[src/rtl/sm3_blk_asm_if.sv]
// sm3_blk_asm_if: padder-side beat stream and compression-side block handshake
interface sm3_blk_asm_if #(parameter int INPT_DW = 32);
  logic [INPT_DW-1:0] pad_d_i;
  logic               pad_vld_i;
  logic               pad_lst_i;
  logic               pad_ena_o;
  logic [511:0]       blk_d_o;
  logic               blk_vld_o;
  logic               blk_rdy_i;
  logic               blk_fst_o;
  logic               blk_lst_o;
  logic               ovf_err_o;
  logic               frm_err_o;
  logic               err_clr_i;
  modport master (
    output pad_d_i, pad_vld_i, pad_lst_i, blk_rdy_i, err_clr_i,
    input  pad_ena_o, blk_d_o, blk_vld_o, blk_fst_o, blk_lst_o, ovf_err_o, frm_err_o
  );
  modport slave (
    input  pad_d_i, pad_vld_i, pad_lst_i, blk_rdy_i, err_clr_i,
    output pad_ena_o, blk_d_o, blk_vld_o, blk_fst_o, blk_lst_o, ovf_err_o, frm_err_o
  );
endinterface

[src/rtl/sm3_blk_asm.sv]
// sm3_blk_asm: assembles padded SM3 beats into 512-bit blocks through a fill/hold double buffer
module sm3_blk_asm #(parameter int INPT_DW = 32) (
  input logic         clk,
  input logic         rst_n,
  sm3_blk_asm_if.slave bus
);
  localparam int WPB = INPT_DW / 32;
  if (INPT_DW != 32 && INPT_DW != 64) begin : g_bad_dw
    $error("sm3_blk_asm: INPT_DW must be 32 or 64");
  end
  logic [31:0]  fill_w [16];
  logic [4:0]   fill_cnt;
  logic         fill_fst, fill_lst, fst_pend;
  logic [511:0] hold_d;
  logic         hold_vld, hold_fst, hold_lst;
  logic         ovf_err, frm_err;
  logic         xfer, wr, drop, cmpl, frm_fire;
  logic [4:0]   wr_idx;
  logic [511:0] fill_pk;
  // transfer/write qualification; a transfer frees the fill register for a same-cycle beat at W0
  always_comb begin
    xfer = fill_cnt == 5'd16 && (!hold_vld || bus.blk_rdy_i);
    wr_idx = xfer ? 5'd0 : fill_cnt;
    wr = bus.pad_vld_i && (fill_cnt != 5'd16 || xfer);
    drop = bus.pad_vld_i && !wr;
    cmpl = wr_idx + 5'(WPB) == 5'd16;
    frm_fire = wr && bus.pad_lst_i && !cmpl;
    fill_pk = '0;
    for (int i = 0; i < 16; i++) fill_pk[511-32*i -: 32] = fill_w[i];
  end
  // fill register: word capture, block flags, partial-block discard on a misframed last beat
  always_ff @(posedge clk or negedge rst_n) begin
    if (!rst_n) begin
      fill_cnt <= '0;
      fill_fst <= 1'b0;
      fill_lst <= 1'b0;
      fst_pend <= 1'b1;
      for (int i = 0; i < 16; i++) fill_w[i] <= '0;
    end else if (wr) begin
      for (int j = 0; j < WPB; j++) fill_w[4'(wr_idx + 5'(j))] <= bus.pad_d_i[INPT_DW-1-32*j -: 32];
      fill_cnt <= frm_fire ? 5'd0 : wr_idx + 5'(WPB);
      fill_lst <= bus.pad_lst_i && cmpl;
      if (wr_idx == 5'd0) fill_fst <= fst_pend;
      fst_pend <= bus.pad_lst_i || (fst_pend && wr_idx != 5'd0);
    end else if (xfer) begin
      fill_cnt <= '0;
    end
  end
  // hold register presented to the compression core; stable until accepted
  always_ff @(posedge clk or negedge rst_n) begin
    if (!rst_n) begin
      hold_d <= '0;
      hold_vld <= 1'b0;
      hold_fst <= 1'b0;
      hold_lst <= 1'b0;
    end else if (xfer) begin
      hold_d <= fill_pk;
      hold_vld <= 1'b1;
      hold_fst <= fill_fst;
      hold_lst <= fill_lst;
    end else if (bus.blk_rdy_i) begin
      hold_vld <= 1'b0;
    end
  end
  // sticky error flags; a new error in the clearing cycle wins
  always_ff @(posedge clk or negedge rst_n) begin
    if (!rst_n) begin
      ovf_err <= 1'b0;
      frm_err <= 1'b0;
    end else begin
      ovf_err <= drop || (ovf_err && !bus.err_clr_i);
      frm_err <= frm_fire || (frm_err && !bus.err_clr_i);
    end
  end
  assign bus.blk_d_o = hold_d;
  assign bus.blk_vld_o = hold_vld;
  assign bus.blk_fst_o = hold_fst;
  assign bus.blk_lst_o = hold_lst;
  assign bus.pad_ena_o = ~hold_vld;
  assign bus.ovf_err_o = ovf_err;
  assign bus.frm_err_o = frm_err;
endmodule
[src/flat_wrapper.sv]
// flat-port wrapper written by rule: the top's interface ports become plain ports
module sm3_blk_asm_flat 
#(parameter int INPT_DW = 32)
  (clk, rst_n, bus_pad_d_i, bus_pad_vld_i, bus_pad_lst_i, bus_blk_rdy_i, bus_err_clr_i, bus_pad_ena_o, bus_blk_d_o, bus_blk_vld_o, bus_blk_fst_o, bus_blk_lst_o, bus_ovf_err_o, bus_frm_err_o);
  sm3_blk_asm_if #(.INPT_DW(INPT_DW)) bus_i ();
  input logic clk;
  input logic rst_n;
  input wire logic [$bits(bus_i.pad_d_i)-1:0] bus_pad_d_i;
  input wire logic [$bits(bus_i.pad_vld_i)-1:0] bus_pad_vld_i;
  input wire logic [$bits(bus_i.pad_lst_i)-1:0] bus_pad_lst_i;
  input wire logic [$bits(bus_i.blk_rdy_i)-1:0] bus_blk_rdy_i;
  input wire logic [$bits(bus_i.err_clr_i)-1:0] bus_err_clr_i;
  output wire logic [$bits(bus_i.pad_ena_o)-1:0] bus_pad_ena_o;
  output wire logic [$bits(bus_i.blk_d_o)-1:0] bus_blk_d_o;
  output wire logic [$bits(bus_i.blk_vld_o)-1:0] bus_blk_vld_o;
  output wire logic [$bits(bus_i.blk_fst_o)-1:0] bus_blk_fst_o;
  output wire logic [$bits(bus_i.blk_lst_o)-1:0] bus_blk_lst_o;
  output wire logic [$bits(bus_i.ovf_err_o)-1:0] bus_ovf_err_o;
  output wire logic [$bits(bus_i.frm_err_o)-1:0] bus_frm_err_o;
  assign bus_i.pad_d_i = bus_pad_d_i;
  assign bus_i.pad_vld_i = bus_pad_vld_i;
  assign bus_i.pad_lst_i = bus_pad_lst_i;
  assign bus_i.blk_rdy_i = bus_blk_rdy_i;
  assign bus_i.err_clr_i = bus_err_clr_i;
  assign bus_pad_ena_o = bus_i.pad_ena_o;
  assign bus_blk_d_o = bus_i.blk_d_o;
  assign bus_blk_vld_o = bus_i.blk_vld_o;
  assign bus_blk_fst_o = bus_i.blk_fst_o;
  assign bus_blk_lst_o = bus_i.blk_lst_o;
  assign bus_ovf_err_o = bus_i.ovf_err_o;
  assign bus_frm_err_o = bus_i.frm_err_o;
  sm3_blk_asm #(.INPT_DW(INPT_DW)) u_core (.clk(clk), .rst_n(rst_n), .bus(bus_i));
endmodule
[config.mk]
export PLATFORM = asap7
export DESIGN_NAME = sm3_blk_asm_flat
export DESIGN_NICKNAME = d
export VERILOG_FILES = /design/src/rtl/sm3_blk_asm_if.sv /design/src/rtl/sm3_blk_asm.sv /design/src/flat_wrapper.sv
export SDC_FILE = /design/constraint.sdc
export NUM_CORES = 2
export LEC_CHECK = 0
export ABC_CLOCK_PERIOD_IN_PS = 520
export BUFFER_PORTS_ARGS = -buffer_cell BUFx2_ASAP7_75t_R
export CORE_ASPECT_RATIO = 0.6
export CORE_MARGIN = 1
export CORE_UTILIZATION = 50
export CORNER = BC
export DETAILED_ROUTE_END_ITERATION = 7
export PLACE_DENSITY = 0.79
export SYNTH_ARGS = -nofsm -noshare
export SYNTH_HDL_FRONTEND = slang
export SYNTH_SLANG_ARGS = --single-unit
[constraint.sdc]
# times in ps, capacitances in fF
create_clock -name clk -period 520 [get_ports clk]
set_input_delay 52 -clock clk [delete_from_list [all_inputs] [get_ports clk]]
set_output_delay 52 -clock clk [all_outputs]
set_load 1 [all_outputs]
==> summary.md <==
| Metric | Value |
|---|---|
| Status | complete, but fails checks |
| Failing checks | hold timing, slew limit |
| Latest clock arrival within the worst-skew pair | 77 ps |
| Number of inserted diodes | 0 |
| Most frequent cells in the layout | 1037 x DFFASRHQNx1, 1037 x TIEHIx1, 566 x BUFx2, 530 x INVx1, 519 x NAND2x1 |
| CTS Buffer Depth | 3 |
| Area Growth Syn to Fin | 15.1% |
| Slew Viols, Final | 84 |
| CP Max Fanout | 66 |
| Final Wtd Congestion | 0.563 |
| Gr ovfl total | 0 |
| Critical Path RT | 575 ps |
| DIE AREA | 0.00143 mm^2 |
| CTS sink cnt | roughly 1000 |
| Clock Root Buffer | BUFx16f |
| Wire length per cell | 2.41 um |
| CP max-delay cell | DFFASRHQNx1 |
| Tcrit/Tclk final | 0.663 |
| Synth Register Bits | between 1000 and 1500 |
| Largest net degree at the start of global routing | 127 |
| Tmin final | between 300 and 400 ps |
| Max-cap violation count | 0 |
| CTS tree | built |
| H-tree Lvls | 2 |
| Setup violations, final | 0 |
| Worst rel slew slack | -0.403 |
| FF-to-FF Start | u_core.fill_cnt[2] |
| Total GRT Usage | 0.112 |
| Vias in the first global route | about 35000 |
| Pwr per Cell Area | 13000 mW/mm^2 |
| Port-buffer cells | 555 |
| Post-DP HPWL | ~9400 um |
| Seq pwr share | 0.485 |
| RSZ-0062 raised after global routing | false |
| Io pins | 556 |
| Via Count | 40600 |
| Fmax | 2900 MHz |
| Total routed wirelength | 13700 um |
| Clock Pin Slew Worst Setup and Hold Paths | 17 ps |
| Worst setup skew after layout | 10.2 ps |
| DRT iter0 DRCs | 1296 |
| Worst hold path class | in -> async |
| Initial Util | 0.504 |
| Crit path largest cell delay | 75 ps |
| Seq/Total Area, Yosys | 0.614 |
| Fin Hold WS | -7.56 ps |
| Postcts setup bufs | 0 |
| Switch share | 0.289 |
| Post-DRT Antenna Nets | 0 |
| Slew of the pin with the lowest slew margin | 449 ps |
| Number of synthesis warnings | 1 |
| Setup TNS | 0 ps |
| Kind of critical path | reg -> reg |
| Ys flop type | DFFASRHQNx1 |
| CP Buf/Inv Count | 2 |
| Share of cells above drive strength 1 | 0.231 |
| DRC errors left | 0 |
| Fin nets | 5425 |
| First-pass GRT wire length | slightly above 20000 um |
| CORE AREA | about 0.0013 mm^2 |
| Die Height | 29.7 um |
| CP startpoint | u_core.fill_cnt[2] |
| Startpoint types | flip-flop |
| Post-Syn Instances | ~4000 |
| Combinational power share | 0.263 |
| Syn_area_per_cell | 0.163 um^2 |
| Internal power component | 6.81 mW |
| Crit path max-delay family | buffers and inverters |
| Crit path cell chain | AND4x2 > OA211x2 > BUFx24 > BUFx3 > NAND2x1 > OA21x2 |
| Switch Pwr | 2.77 mW |
| Crit. End Element | flip-flop |
| VDD IR max | 7.08 mV |
| Drt first pass iters | 5 |
| Clock group share of total power | 0.252 |
| Hold-fix buffers, CTS | 7 |
| Worst path arrival time | 400 ps |
| Die W | 48.2 um |
| FFs w/ async S/R, synth | 1.00 |
| # rows | roughly 100 |
| Synth unique cells | 25 |
| CTS Buf Count | 47 |
| Post-Syn Area | ~640 um^2 |
| Post-cts resize count | 0 |
| Final hold violation count | 12 |
| LEAKAGE | 334 nW |
| Vias per Instance | 7.15 |
-- routing by layer --
metal	vias up	wire, um	global-route usage
M1	14000	-	-
M2	22700	4420	0.265
M3	3283	6950	0.232
M4	551	1880	0.0306
M5	4	450	0.0219
M6	0	4	0.000343
M7	-	0	0
-- path summary, 6_finish.rpt --
| path | cells after the start | endpoint | slack, ps |
|---|---|---|---|
| max reg2reg | 6 | u_core.bus.blk_d_o[402] | 175 |
| min in group clk | 2 | u_core.fill_pk[463] | 9 |
| min | 2 | u_core.bus.blk_d_o[422] | -8 |
| min reg2reg | 2 | u_core.bus.blk_d_o[292] | 39 |
| max | 6 | u_core.bus.blk_d_o[402] | 175 |
| max in group asynchronous | 4 | u_core.fill_pk[69] | 227 |
-- registers in the layout, summed over array words and instances, names as in the netlist --
register              flops
u_core.bus.blk_d_o      512
u_core.fill_pk          512
u_core.fst_pend           1
u_core.fill_cnt           5
u_core.bus.ovf_err_o      1
u_core.bus.blk_fst_o      1
u_core.fill_fst           1
u_core.bus.frm_err_o      1
u_core.fill_lst           1
u_core.bus.blk_lst_o      1
u_core.bus.blk_vld_o      1
-- cell type report --
| class | count | area [um^2] |
|---|---|---|
| clock buffers | 67 | 23.5 |
| inverters | 530 | 23.2 |
| well taps | 256 | 7.46 |
| multi-input cells | 2104 | 193 |
| repair buffers | 630 | 48.8 |
| tie cells | 1037 | 45.4 |
| flip-flops and latches | 1037 | 393 |
| clock inverters | 18 | 1.90 |
| fillers | 6029 | 533 |
-- cell usage after synthesis (all sizes together), types with 2 or more instances --
library cell	count	area (um^2)
AND3	8	0.700
INV	530	23.2
AND5	6	0.700
BUF	264	31.4
NAND2	519	45.4
OAI21	3	0.350
NOR2	516	45.1
AO32	2	0.233
OR3	3	0.262
DFFASRHQN	1037	393
AND4	7	0.729
OA21	516	52.7
AO21	515	45.1
AND2	4	0.350
-- cells by family (layout without fill, tap and decap cells) --
kind of cell	after synthesis	in the layout	share of synthesized area
AO/OA/AOI/OAI	1039	1039	0.154
AND/OR/NAND/NOR	1064	1064	0.146
flip-flops	1037	1037	0.614
XOR/XNOR	1	1	0.000251
buffers and inverters	794	1245	0.0853
other	1	1037	0.0000683
-- power by group through the flow --
stage          Sequential (mW)  Clock (mW)  Combinational [mW]
2_1_floorplan             4.65           0                1.73
3_3_place_gp              4.70           0                2.49
3_5_place_dp              4.71           0                2.51
4_1_cts                   4.65        2.43                2.53
5_1_grt                   4.68        2.51                2.64
6_report                  4.64        2.42                2.52
-- per-stage QoR --
step	power, mW	worst slack [ps]	cells	utilization	area [um^2]
2_1_floorplan	6.38	313	4972	-	685
4_1_cts	9.61	190	5679	0.580	737
5_1_grt	9.84	168	5679	0.580	737
3_3_place_gp	7.19	195	5587	0.560	711
3_5_place_dp	7.22	191	5587	0.560	711
6_report	9.58	175	5679	0.580	737
Power figures use the tool's default switching activity.
